--- src/rtl/stump_pkg.sv ---
// Shared definitions for the Stump control unit.
// Contents: opcode constants, FSM state encodings, branch condition codes,
// operand-B and write-back source encodings, and flag bit positions.
package stump_pkg;

   // Opcodes, ir[15:13]
   localparam logic [2:0] OP_ADD = 3'b000;
   localparam logic [2:0] OP_ADC = 3'b001;
   localparam logic [2:0] OP_SUB = 3'b010;
   localparam logic [2:0] OP_SBC = 3'b011;
   localparam logic [2:0] OP_AND = 3'b100;
   localparam logic [2:0] OP_OR  = 3'b101;
   localparam logic [2:0] OP_LDST = 3'b110;
   localparam logic [2:0] OP_BCC = 3'b111;

   typedef enum logic [1:0] {
      ST_FETCH   = 2'b00,
      ST_EXECUTE = 2'b01,
      ST_MEMORY  = 2'b10,
      ST_ILLEGAL = 2'b11
   } state_t;

   // Branch conditions, ir[11:8]
   localparam logic [3:0] COND_AL = 4'h0;
   localparam logic [3:0] COND_NV = 4'h1;
   localparam logic [3:0] COND_HI = 4'h2;
   localparam logic [3:0] COND_LS = 4'h3;
   localparam logic [3:0] COND_CC = 4'h4;
   localparam logic [3:0] COND_CS = 4'h5;
   localparam logic [3:0] COND_NE = 4'h6;
   localparam logic [3:0] COND_EQ = 4'h7;
   localparam logic [3:0] COND_VC = 4'h8;
   localparam logic [3:0] COND_VS = 4'h9;
   localparam logic [3:0] COND_PL = 4'hA;
   localparam logic [3:0] COND_MI = 4'hB;
   localparam logic [3:0] COND_GE = 4'hC;
   localparam logic [3:0] COND_LT = 4'hD;
   localparam logic [3:0] COND_GT = 4'hE;
   localparam logic [3:0] COND_LE = 4'hF;

   // Operand-B source
   localparam logic [1:0] OPB_REG   = 2'b00;
   localparam logic [1:0] OPB_IMM5  = 2'b01;
   localparam logic [1:0] OPB_IMM8  = 2'b10;
   localparam logic [1:0] OPB_ONE   = 2'b11;

   // Write-back source
   localparam logic WB_ALU = 1'b0;
   localparam logic WB_MEM = 1'b1;

   // Flag bit positions within {N,Z,V,C}
   localparam int FLAG_N = 3;
   localparam int FLAG_Z = 2;
   localparam int FLAG_V = 1;
   localparam int FLAG_C = 0;

endpackage

--- src/rtl/stump_control_if.sv ---
// Bus between the Stump control unit and its datapath.
// slave  : control-unit side (receives mem_data/alu_flags, drives controls)
// master : datapath side (drives mem_data/alu_flags, receives controls)
interface stump_control_if;
   logic [15:0] mem_data;
   logic [3:0]  alu_flags;
   logic [1:0]  state;
   logic [15:0] ir;
   logic [3:0]  cc;
   logic [2:0]  func;
   logic [1:0]  opb_sel;
   logic [1:0]  shift_op;
   logic [2:0]  srcA;
   logic [2:0]  srcB;
   logic [2:0]  dest;
   logic        reg_write;
   logic        wb_sel;
   logic        addr_en;
   logic        addr_sel;
   logic        mem_ren;
   logic        mem_wen;

   modport slave (
      input  mem_data, alu_flags,
      output state, ir, cc, func, opb_sel, shift_op, srcA, srcB, dest,
             reg_write, wb_sel, addr_en, addr_sel, mem_ren, mem_wen
   );

   modport master (
      output mem_data, alu_flags,
      input  state, ir, cc, func, opb_sel, shift_op, srcA, srcB, dest,
             reg_write, wb_sel, addr_en, addr_sel, mem_ren, mem_wen
   );
endinterface

--- src/rtl/stump_cond_eval.sv ---
// Branch condition evaluator (combinational).
// Ports: cond[3:0] branch condition field, cc[3:0] flags {N,Z,V,C},
//        taken = 1 when the condition holds.
module stump_cond_eval
   import stump_pkg::*;
(
   input  logic [3:0] cond,
   input  logic [3:0] cc,
   output logic       taken
);
   logic n, z, v, c;
   assign n = cc[FLAG_N];
   assign z = cc[FLAG_Z];
   assign v = cc[FLAG_V];
   assign c = cc[FLAG_C];

   always_comb begin
      taken = 1'b0;
      case (cond)
         COND_AL: taken = 1'b1;
         COND_NV: taken = 1'b0;
         COND_HI: taken = ~c & ~z;
         COND_LS: taken = c | z;
         COND_CC: taken = ~c;
         COND_CS: taken = c;
         COND_NE: taken = ~z;
         COND_EQ: taken = z;
         COND_VC: taken = ~v;
         COND_VS: taken = v;
         COND_PL: taken = ~n;
         COND_MI: taken = n;
         COND_GE: taken = (n == v);
         COND_LT: taken = (n != v);
         COND_GT: taken = ~z & (n == v);
         COND_LE: taken = z | (n != v);
         default: taken = 1'b0;
      endcase
   end
endmodule

--- src/rtl/stump_control.sv ---
// Stump control unit: FETCH/EXECUTE/MEMORY sequencer holding IR and CC.
// Ports: clk, rst (synchronous, active high), bus (slave modport):
//   in  mem_data, alu_flags
//   out state, ir, cc, func, opb_sel, shift_op, srcA, srcB, dest,
//       reg_write, wb_sel, addr_en, addr_sel, mem_ren, mem_wen
// All control outputs are decoded combinationally from state and IR.
module stump_control
   import stump_pkg::*;
#(
   parameter logic [2:0] PC_REG = 3'd7
)(
   input  logic           clk,
   input  logic           rst,
   stump_control_if.slave bus
);
   state_t      state_q, state_d;
   logic [15:0] ir_q, ir_d;
   logic [3:0]  cc_q, cc_d;
   logic        taken;

   logic [2:0] opcode;
   logic       imm_type;
   logic       s_bit;
   logic       is_alu;
   assign opcode   = ir_q[15:13];
   assign imm_type = ir_q[12];
   assign s_bit    = ir_q[11];
   // Opcodes 000..101 are the plain ALU operations
   assign is_alu   = (opcode <= OP_OR);

   stump_cond_eval u_cond_eval (
      .cond  (ir_q[11:8]),
      .cc    (cc_q),
      .taken (taken)
   );

   // State register
   always_ff @(posedge clk) begin
      if (rst) begin
         state_q <= ST_FETCH;
         ir_q    <= '0;
         cc_q    <= '0;
      end else begin
         state_q <= state_d;
         ir_q    <= ir_d;
         cc_q    <= cc_d;
      end
   end

   // Next-state logic (including IR/CC capture)
   always_comb begin
      state_d = ST_FETCH;
      ir_d    = ir_q;
      cc_d    = cc_q;
      case (state_q)
         ST_FETCH: begin
            ir_d    = bus.mem_data;
            state_d = ST_EXECUTE;
         end
         ST_EXECUTE: begin
            if (is_alu && s_bit)
               cc_d = bus.alu_flags;
            state_d = (opcode == OP_LDST) ? ST_MEMORY : ST_FETCH;
         end
         ST_MEMORY: state_d = ST_FETCH;
         default:   state_d = ST_FETCH;
      endcase
   end

   // Output decode
   always_comb begin
      bus.func      = OP_ADD;
      bus.opb_sel   = OPB_REG;
      bus.shift_op  = 2'b00;
      bus.srcA      = ir_q[7:5];
      bus.srcB      = ir_q[4:2];
      bus.dest      = ir_q[10:8];
      bus.reg_write = 1'b0;
      bus.wb_sel    = WB_ALU;
      bus.addr_en   = 1'b0;
      bus.addr_sel  = 1'b0;
      bus.mem_ren   = 1'b0;
      bus.mem_wen   = 1'b0;
      case (state_q)
         ST_FETCH: begin
            // Instruction read from PC while the ALU computes PC + 1
            bus.mem_ren   = 1'b1;
            bus.srcA      = PC_REG;
            bus.dest      = PC_REG;
            bus.opb_sel   = OPB_ONE;
            bus.reg_write = 1'b1;
         end
         ST_EXECUTE: begin
            if (opcode == OP_BCC) begin
               bus.srcA      = PC_REG;
               bus.dest      = PC_REG;
               bus.opb_sel   = OPB_IMM8;
               bus.reg_write = taken;
            end else begin
               bus.opb_sel = imm_type ? OPB_IMM5 : OPB_REG;
               if (is_alu) begin
                  bus.func      = opcode;
                  bus.reg_write = 1'b1;
                  if (!imm_type)
                     bus.shift_op = ir_q[1:0];
               end else begin
                  // LD/ST: effective address goes to the address register
                  bus.addr_en = 1'b1;
               end
            end
         end
         ST_MEMORY: begin
            bus.addr_sel = 1'b1;
            if (!s_bit) begin
               bus.mem_ren   = 1'b1;
               bus.reg_write = 1'b1;
               bus.wb_sel    = WB_MEM;
            end else begin
               // Store data is read out through port A
               bus.mem_wen = 1'b1;
               bus.srcA    = ir_q[10:8];
            end
         end
         default: ;
      endcase
   end

   assign bus.state = state_q;
   assign bus.ir    = ir_q;
   assign bus.cc    = cc_q;

endmodule
--- src/flat_wrapper.sv ---
// flat-port wrapper written by rule: the top's interface ports become plain ports
module stump_control_flat import stump_pkg::*;
#(
   parameter logic [2:0] PC_REG = 3'd7
)
  (clk, rst, bus_mem_data, bus_alu_flags, bus_state, bus_ir, bus_cc, bus_func, bus_opb_sel, bus_shift_op, bus_srcA, bus_srcB, bus_dest, bus_reg_write, bus_wb_sel, bus_addr_en, bus_addr_sel, bus_mem_ren, bus_mem_wen);
  stump_control_if bus_i ();
  input  logic clk;
  input  logic rst;
  input wire logic [$bits(bus_i.mem_data)-1:0] bus_mem_data;
  input wire logic [$bits(bus_i.alu_flags)-1:0] bus_alu_flags;
  output wire logic [$bits(bus_i.state)-1:0] bus_state;
  output wire logic [$bits(bus_i.ir)-1:0] bus_ir;
  output wire logic [$bits(bus_i.cc)-1:0] bus_cc;
  output wire logic [$bits(bus_i.func)-1:0] bus_func;
  output wire logic [$bits(bus_i.opb_sel)-1:0] bus_opb_sel;
  output wire logic [$bits(bus_i.shift_op)-1:0] bus_shift_op;
  output wire logic [$bits(bus_i.srcA)-1:0] bus_srcA;
  output wire logic [$bits(bus_i.srcB)-1:0] bus_srcB;
  output wire logic [$bits(bus_i.dest)-1:0] bus_dest;
  output wire logic [$bits(bus_i.reg_write)-1:0] bus_reg_write;
  output wire logic [$bits(bus_i.wb_sel)-1:0] bus_wb_sel;
  output wire logic [$bits(bus_i.addr_en)-1:0] bus_addr_en;
  output wire logic [$bits(bus_i.addr_sel)-1:0] bus_addr_sel;
  output wire logic [$bits(bus_i.mem_ren)-1:0] bus_mem_ren;
  output wire logic [$bits(bus_i.mem_wen)-1:0] bus_mem_wen;
  assign bus_i.mem_data = bus_mem_data;
  assign bus_i.alu_flags = bus_alu_flags;
  assign bus_state = bus_i.state;
  assign bus_ir = bus_i.ir;
  assign bus_cc = bus_i.cc;
  assign bus_func = bus_i.func;
  assign bus_opb_sel = bus_i.opb_sel;
  assign bus_shift_op = bus_i.shift_op;
  assign bus_srcA = bus_i.srcA;
  assign bus_srcB = bus_i.srcB;
  assign bus_dest = bus_i.dest;
  assign bus_reg_write = bus_i.reg_write;
  assign bus_wb_sel = bus_i.wb_sel;
  assign bus_addr_en = bus_i.addr_en;
  assign bus_addr_sel = bus_i.addr_sel;
  assign bus_mem_ren = bus_i.mem_ren;
  assign bus_mem_wen = bus_i.mem_wen;
  stump_control #(.PC_REG(PC_REG)) u_core (.clk(clk), .rst(rst), .bus(bus_i));
endmodule
--- config.mk ---
export PLATFORM = asap7
export DESIGN_NAME = stump_control_flat
export DESIGN_NICKNAME = d
export VERILOG_FILES = /design/src/rtl/stump_pkg.sv /design/src/rtl/stump_control_if.sv /design/src/rtl/stump_cond_eval.sv /design/src/rtl/stump_control.sv /design/src/flat_wrapper.sv
export SDC_FILE = /design/constraint.sdc
export NUM_CORES = 1
export LEC_CHECK = 0
export BUFFER_PORTS_ARGS = -buffer_cell BUFx2_ASAP7_75t_R
export CAP_MARGIN = 20
export CORE_MARGIN = 1
export CORE_UTILIZATION = 52
export CORNER = TC
export DETAILED_ROUTE_END_ITERATION = 10
export GPL_TIMING_DRIVEN = 0
export PLACE_DENSITY_LB_ADDON = 0.05
export SKIP_CTS_REPAIR_TIMING = 1
export SLEW_MARGIN = 20
export SYNTH_ARGS = -nofsm -noshare
export SYNTH_HDL_FRONTEND = slang
export SYNTH_SLANG_ARGS = --single-unit
--- constraint.sdc ---
# times in ps, capacitances in fF
create_clock -name clk -period 720 [get_ports clk]
set_clock_uncertainty 15 [all_clocks]
set_input_delay 72 -clock clk [delete_from_list [all_inputs] [get_ports clk]]
set_output_delay 72 -clock clk [all_outputs]
set_load 2 [all_outputs]
# --- Word-level counts from Yosys, hierarchy flattened ---
# Cells that the tools add are included.
word_totals:
  mem_bits_ro: 0
  wordCells: 67
  latchBits: 0
  reg_bits: 22
  ramBits: 0
  n_memories: 0
classes:
  multipliers: 0
  n_bitwise: 8
  reduce_logical: 4
  order_cmp: 1
  n_addsub: 0
  mux: 30
  n_eq_ne: 21
  div_mod_pow: 0
  n_shift: 0
op_table:
  columns: ["op", "n"]
  rows:
  - ["equality test 4 bit (second input constant)", 8]
  - ["two-way mux 3 bit", 6]
  - ["equality test 4 x 3 -> 1 bit (second input constant)", 4]
  - ["one-hot mux 1 bit (16 select lines)", 1]
  - ["two-way mux 2 bit", 6]
  - ["two-way mux 1 bit", 11]
  - ["one-hot mux 3 bit (3 select lines)", 1]
  - ["equality test 4 x 2 -> 1 bit (second input constant)", 2]
  - ["one-hot mux 2 bit (2 select lines)", 2]
  - ["equality test 3 bit (second input constant)", 2]
  - ["one-hot mux 3 bit (2 select lines)", 1]
  - ["equality test 4 x 1 -> 1 bit (second input constant)", 1]
  - ["zero test 4 bit", 1]
  - ["NOT 1 bit", 4]
  - ["less-or-equal comparator 3 bit (second input constant)", 1]
  - ["one-hot mux 1 bit (3 select lines)", 1]
  - ["bitwise AND 1 bit", 2]
  - ["equality test 2 x 1 -> 1 bit (second input constant)", 1]
  - ["equality test 2 bit (second input constant)", 1]
  - ["zero test 2 bit", 1]
  - ["OR 1 bit", 2]
  - ["one-hot mux 1 bit (2 select lines)", 1]
  - ["AND reduction 2 bit", 1]
  - ["equality test 1 bit", 1]
  - ["2 further kinds", 2]

# --- Logic depth before layout (Yosys ltp) ---
# Gate-level depths: netlist of run 1.
logic_depth:
  depth_word: 5
  depth_mapped: 7

# --- Cells and area by module ---
# A second synthesis of run 1 with hierarchy kept.
hier_totals:
  cells_unflattened: 162
  hier_area_um2: 20.018
modules_own_cells:
  columns: ["module", "instances", "area_per_inst_um2", "cells_per_inst", "seq_area_each_um2"]
  rows:
  - ["stump_control", 1, 17.569, 139, 6.415]
  - ["stump_cond_eval", 1, 2.449, 23, 0.000]

# --- Worst setup path before layout of run 1 ---
# Ideal clock, no wire load.
synth_timing:
  path_type: "flip-flop to output port"
  startpoint: "register u_core.cc_q[1], in the netlist u_core.bus.cc[1]"
  endpoint: "output port bus_reg_write"
  path_slack_ps: 394.1
  stages_incl_launch_ff: 7
  t_arrival_ps: 238.9
  path_buffers: 0
  cell_sequence: "DFFHQNx1 XNOR2x1 OR3x1 AND4x1 OA21x2 OR4x1 AO221x2"
synth_via:
  elab_chain_cells: 5
  word_cells_on_any_way: 8
  cone_classes: "2 x eq/ne; 3 x mux; 3 x bitwise"
synth_lines:
  columns: ["item", "line_no", "text"]
  rows:
  - ["start: declaration", "stump_control.sv:18", "logic [3:0] cc_q, cc_d;"]
  - ["start signal: assignment", "stump_control.sv:42", "cc_q <= '0;"]
  - ["start signal: assignment", "stump_control.sv:46", "cc_q <= cc_d;"]
  - ["inequality test 1 bit / equality test 1 bit (equally long branches)", null, null]
  - ["OR 1 bit / bitwise AND 1 bit (equally long branches)", "stump_cond_eval.sv:35, stump_cond_eval.sv:34", null]
  - ["one-hot mux 1 bit (16 select lines) (*)", "stump_cond_eval.sv:19", "case (cond)"]
  - ["two-way mux 1 bit (*)", "stump_control.sv:94", "if (opcode == OP_BCC) begin"]
  - ["one-hot mux 1 bit (3 select lines) (*)", "stump_control.sv:84", "case (state_q)"]
  - ["end: declaration", "flat_wrapper.sv:21", "output wire logic [$bits(bus_i.reg_write)-1:0] bus_reg_write;"]
# Mark *: on every way between the ends. The rest lies on a longest branch, timed or not.

# --- Worst setup path after layout of run 1 ---
# Ends and elaborated chain as after synthesis.

==> results.yml, run 1 <==
outcome:
  status: "complete, no violations"
floorplan:
  die_h_um: 7.981
  pin_count: 66
  initial_utilization_pct: 55.24
  dieWidth_um: 7.981
  core_region_area_sq_um: 33.68
  row_count: 21
  die_area_sq_um: 63.70
pwr:
  switching_share_pct: 32.26
  power.density_mw_per_mm2: 3502
  p_leak_nw: 22.04
  power.switching_w: 0.00002800
  p_comb_share_pct: 35.0
  p_seq_share_pct: 48.0
  ir_worst_vdd_v: 0.001162
  clkPwrFrac_pct: 17.0
  power_w: 0.00008680
  intPower_w: 0.00005877
detailed_routing:
  first_pass_iters: 4
  wl_per_cell_um: 1.556
  route.detailed.drc: 0
  wl_um: 417
  drt_iter0_drc: 19
  routed_via_density: 6.022
  antenna_left: 0
  num_vias: 1614
synth:
  synth_adder_area_share_pct: 0
  synth_nets: 180
  ys_ff_latch: 22
  synth_area_sq_um: 18.60
  syn-instance-count: 158
  synth_comb_area_leader: "simple AND/OR/NAND/NOR gates"
  yosys_warnings: 1
  synth_xor_area_share_pct: 1.881
  yosysSeqAreaShare_pct: 34.48
  synth-simple-area-share_pct: 27.43
  synth-compound-area-share_pct: 22.65
  ys_types: 25
  syn_area_per_cell_sq_um: 0.1177
worst_setup_path:
  end_kind: "primary output"
  r2r_slack_ps: 468
  cp_max_fo: 5
  critPathLaunchType: "flip-flop"
  worstPathRequired_ps: 633
  worstReg2RegStart: "u_core.bus.state[1]"
  rr_worst_depth: 6
  cp.arrival_ps: 327
  critical_path_class: "reg2out"
  reg2reg_to: "u_core.bus.cc[0]"
grt:
  grt_pass1_wl_um: 691
  grt_max_degree: 12
  grt_pass1_vias: 1650
  track_usage_pct: 8.206
  grt_overflow_total: 0
sta:
  rsz0062_at_grt: "no"
  fin_crit_sh_pct: 57.47
  setup-tns-final_ps: 0
  tightest_slew_ps: 64.83
  fmax_mhz: 2417
  setup_ws_ps: 306.2
  slew_violations: 0
  finalHoldViolCount: 0
  min_period_ps: 413.8
  setup_viol: 0
  slew_headroom_pct: 79.74
worst_hold_path:
  min-delay-start: "rst"
  hold_end: "u_core.bus.state[0]"
  hp-class: "in2reg"
  holdPathStages: 2
clock_tree:
  htree_levels: 1
  insertion_delay_ps: 47
  cts_made_buffers: 3
  root_buffer: "BUFx2"
  clk_path_buf_depth: 2
  clk_pin_slew_ps: 34
  cts_tree: "built"
  cts.sink_count: 22
finish:
  drive_gt1_share_pct: 54.42
  utilization_pct: 73.59
  diodes: 0
  finalNetCount: 250
  areaGrowthSynthToFinish_pct: 33.23
placed_design:
  routabilityCongestion: 0.4969
  pre_cts_ws_ps: 364.3
  port_buffers: 65
  hpwl_um: 348.2
job:
  maxCapViolCount: 0
[power by group through the flow]
stage | combinational (W) | sequential (W) | clock [W]
4_1_cts | 0.0000306 | 0.0000417 | 0.0000148
6_report | 0.0000304 | 0.0000417 | 0.0000148
3_3_place_gp | 0.0000300 | 0.0000431 | 0
5_1_grt | 0.0000318 | 0.0000418 | 0.0000158
3_5_place_dp | 0.0000305 | 0.0000432 | 0
2_1_floorplan | 0.0000213 | 0.0000429 | 0
[worst max-delay path, cell delays in order, from the launching register on]
cell	delay (ps)
DFFHQNx1	77
XNOR2x1	38
OR3x1	33
AND4x1	18
OA21x2	17
OR4x1	39
AO221x2	35
BUFx2	22
[layout make-up]
type	instances	area [sq um]
Sequential cell	22	6.415
Inverter	25	1.166
Clock buffer	3	0.2187
Tap cell	42	1.225
Timing Repair Buffer	65	4.739
Buffer	16	1.356
Multi-Input combinational cell	95	9.667
Fill cell	200	8.894
[metal layers]
layer	vias up	wire [um]	share of wire, %	global-route usage [%]
M2	800	159	38	17.83
M4	36	43	10	3.042
M6	0	0	0	0
M3	120	186	45	15.35
M7	-	0	0	0
M1	658	-	-	-
M5	0	28	6.7	4.183
[registers in the layout (all words and copies together), names as in the netlist]
signal            flops
u_core.bus.ir        16
u_core.bus.cc         4
u_core.bus.state      2
[cells in the mapped netlist]
master | instances | area [sq um]
AND4x1 | 3 | 0.3062
NOR2x1 | 3 | 0.2624
DFFHQNx1 | 22 | 6.415
AND2x2 | 6 | 0.5249
AO221x1 | 1 | 0.1458
XNOR2x1 | 2 | 0.3499
OAI21x1 | 1 | 0.1166
AOI21x1 | 1 | 0.1166
AOI22x1 | 2 | 0.2916
INVx2 | 1 | 0.05832
AO21x1 | 2 | 0.1750
OR2x2 | 1 | 0.08748
INVx3 | 2 | 0.1458
AO221x2 | 1 | 0.1604
BUFx3 | 3 | 0.2624
BUFx6f | 2 | 0.2916
INVx1 | 22 | 0.9623
OA21x2 | 4 | 0.4082
BUFx2 | 11 | 0.8019
OR4x1 | 3 | 0.3062
OR5x1 | 1 | 0.1166
OR3x1 | 2 | 0.1750
AND3x1 | 10 | 0.8748
NAND2x1 | 28 | 2.449
OA211x2 | 24 | 2.799
[placed cells by master (no fill, tap or decap), drive strengths merged]
cell type,n
INV,25
AOI22,2
AO221,2
OR4,3
OR3,2
OA211,24
OAI21,1
DFFHQN,22
AO21,2
AND4,3
OR5,1
AND3,10
OA21,4
AOI21,1
NAND2,28
NOR2,3
OR2,1
AND2,6
BUF,84
XNOR2,2
[stage by stage]
stage,cell area [sq um],instances,hold WS (ps)
6_report,24.79,268,16.75
5_1_grt,24.79,268,13.70
4_1_cts,24.79,268,16.57
3_5_place_dp,24.57,265,65.91
3_3_place_gp,24.57,265,66.10
2_1_floorplan,18.60,158,54.41
[cells by family (layout without fill, tap and decap cells)]
group / Yosys count / after routing
buffers and inverters: 41 / 109
and+or+nand+nor: 57 / 57
xor gates and xnor gates: 2 / 2
AOI/OAI and AO/OA: 36 / 36
DFF: 22 / 22
[worst max path at each step]
stage                     startpoint       endpoint  slack [ps]  cells past startpoint
floorplan           u_core.bus.cc[1]  bus_reg_write         394                      6
global placement    u_core.bus.cc[1]  bus_reg_write         368                      7
detailed placement  u_core.bus.cc[1]  bus_reg_write         364                      7
CTS                 u_core.bus.cc[1]  bus_reg_write         306                      7
global route        u_core.bus.cc[1]  bus_reg_write         296                      7
finish              u_core.bus.cc[1]  bus_reg_write         306                      7
No activity file was read; power rests on OpenSTA's default activity.
==> run 2: changes to the inputs <==
- CORE_UTILIZATION: 52 -> 43
- clock period: 720 -> 362 ps (I/O delays scaled with it)
==> run 2 against run 1 <==
- the run now ends with negative setup slack unresolved
- highest routed layer unchanged
- critical path depth is the same
- clock power grew 140%
- first-iteration DRC count grew 11%
- non-clock buffer count grew 26
- die area grew 15%
==> results.yml, run 2 (synthesized netlist as in run 1, its figures left out) <==
outcome:
  status: "finished with violations"
  violations: "negative setup slack"
sta:
  rsz0062_at_grt: "yes"
  slew_violations: 0
  slew_headroom_pct: 79.88
  setup-tns-final_ps: -7.416
  setup_viol: 1
  setup_ws_ps: -7.416
  fin_hold_ws_ps: 9.532
  fmax_mhz: 2707
  finalHoldViolCount: 0
  tightest_slew_ps: 64.38
  fin_crit_sh_pct: 102.0
  min_period_ps: 369.4
placed_design:
  routabilityCongestion: 0.5054
  post_dp_cell_area_sq_um: 24.74
  port_buffers: 65
  hpwl_um: 351.8
  place_inst: 271
finish:
  stdcell_count: 301
  finalNetCount: 276
  areaGrowthSynthToFinish_pct: 45.77
  mostFrequentLayoutCells: "BUFx2, NAND2x1, OA211x2, INVx1, DFFHQNx1"
  diodes: 0
  final_area_sq_um: 27.12
  drive_gt1_share_pct: 59.68
  layout.cells.most_common: "BUFx2"
  largest_reg_flops: 16
  utilization_pct: 64.05
floorplan:
  pin_count: 66
  row_count: 24
  core_region_area_sq_um: 42.34
  initial_utilization_pct: 43.94
  die_h_um: 8.577
  dieWidth_um: 8.577
  die_area_sq_um: 73.56
worst_setup_path:
  crit_family: "flip-flops"
  slowest_delay_ps: 76
  critPathLaunchType: "flip-flop"
  crit_chain: "XNOR2x1 -> XNOR2x1 -> AND3x1 -> AO21x1 -> OR4x1 -> AO221x2 -> BUFx6f"
  cp.arrival_ps: 318
  cp.buffers_inverters: 1
  cp_max_fo: 4
  crit_top_cell: "XNOR2x1"
  cp_slowest_cell: "DFFHQNx2"
  end_kind: "primary output"
  worstPathRequired_ps: 311
  critical_path_class: "reg2out"
clock_tree:
  htree_levels: 1
  cts.sink_count: 22
  cts_made_buffers: 3
  clk_pin_slew_ps: 39
  root_buffer: "BUFx2"
  clk_path_buf_depth: 2
  cts_tree: "built"
  insertion_delay_ps: 48
grt:
  grt_pass1_wl_um: 703
  grt_util_m4_pct: 2.852
  grt_max_degree: 13
  track_usage_pct: 7.194
  busiest_layer: "M2"
  m2_usage_pct: 14.95
  m3_usage_pct: 14.09
  grt_pass1_vias: 1613
  grt_overflow_total: 0
pwr:
  ir_worst_vdd_v: 0.001400
  p_leak_nw: 24.64
  switching_share_pct: 31.88
  p_comb_share_pct: 35.8
  power.density_mw_per_mm2: 6822
  power.switching_w: 0.00005898
  clkPwrFrac_pct: 19.6
  p_seq_share_pct: 44.7
  intPower_w: 0.0001260
worst_hold_path:
  hp-class: "in2reg"
detailed_routing:
  wl_per_cell_um: 1.488
  antenna_left: 0
  drt_iter0_drc: 21
  wl_um: 448
  route.detailed.drc: 0
  routed_via_density: 5.688
  first_pass_iters: 3
  num_vias: 1712
job:
  maxCapViolCount: 0
==> run 2: cell count changes in the layout (fill, tap and decap cells not counted), sizes merged <==
cell / change
BUF: +27
==> run 2: power groups by stage <==
| stage | logic [W] | clock network [W] | registers, W |
|---|---|---|---|
| final | 0.0000661 | 0.0000362 | 0.0000826 |
| after global routing | 0.0000694 | 0.0000377 | 0.0000829 |
| after CTS | 0.0000610 | 0.0000362 | 0.0000828 |
| after detailed placement | 0.0000608 | 0 | 0.0000859 |
| after global placement | 0.0000602 | 0 | 0.0000857 |
| after floorplan | 0.0000424 | 0 | 0.0000853 |
==> run 2: area by class of cell <==
| cell class | count | area, sq um |
|---|---|---|
| Buffer | 16 | 1.356 |
| Clock buffer | 4 | 0.3353 |
| Fill cell | 244 | 15.22 |
| Inverter | 25 | 1.166 |
| Multi-Input combinational cell | 95 | 9.667 |
| Sequential cell | 22 | 6.430 |
| Tap cell | 48 | 1.400 |
| Timing Repair Buffer | 91 | 6.765 |
==> run 2: final timing paths <==
kind                                     startpoint             endpoint  slack, ps  cells past startpoint
worst min-delay path                            rst  u_core.bus.state[0]         10                      4
worst max-delay path               u_core.bus.cc[1]        bus_reg_write         -7                      7
worst max register to register  u_core.bus.state[1]     u_core.bus.cc[0]        112                      6
worst min register to register    u_core.bus.ir[13]  u_core.bus.state[1]         65                      2
==> run 2: metal layers <==
| metal | part of all wire [%] | routed length [um] |
|---|---|---|
| M4 | 8.3 | 37 |
| M7 | 0 | 0 |
| M5 | 6.0 | 27 |
| M2 | 40 | 180 |
| M3 | 45 | 203 |
| M6 | 0 | 0 |
==> run 2: stage by stage <==
step,setup WS (ps),total power [W]
detailed placement,39.26,0.0001467
global placement,42.95,0.0001459
finish,-7.416,0.0001850
CTS,-21.40,0.0001799
global route,-19.10,0.0001901
floorplan,71.94,0.0001277
==> run 2: worst min-delay path, stage by stage <==
cell and delay [ps]:
BUFx2 13, BUFx2 17, BUFx2 17, NOR2x1 9
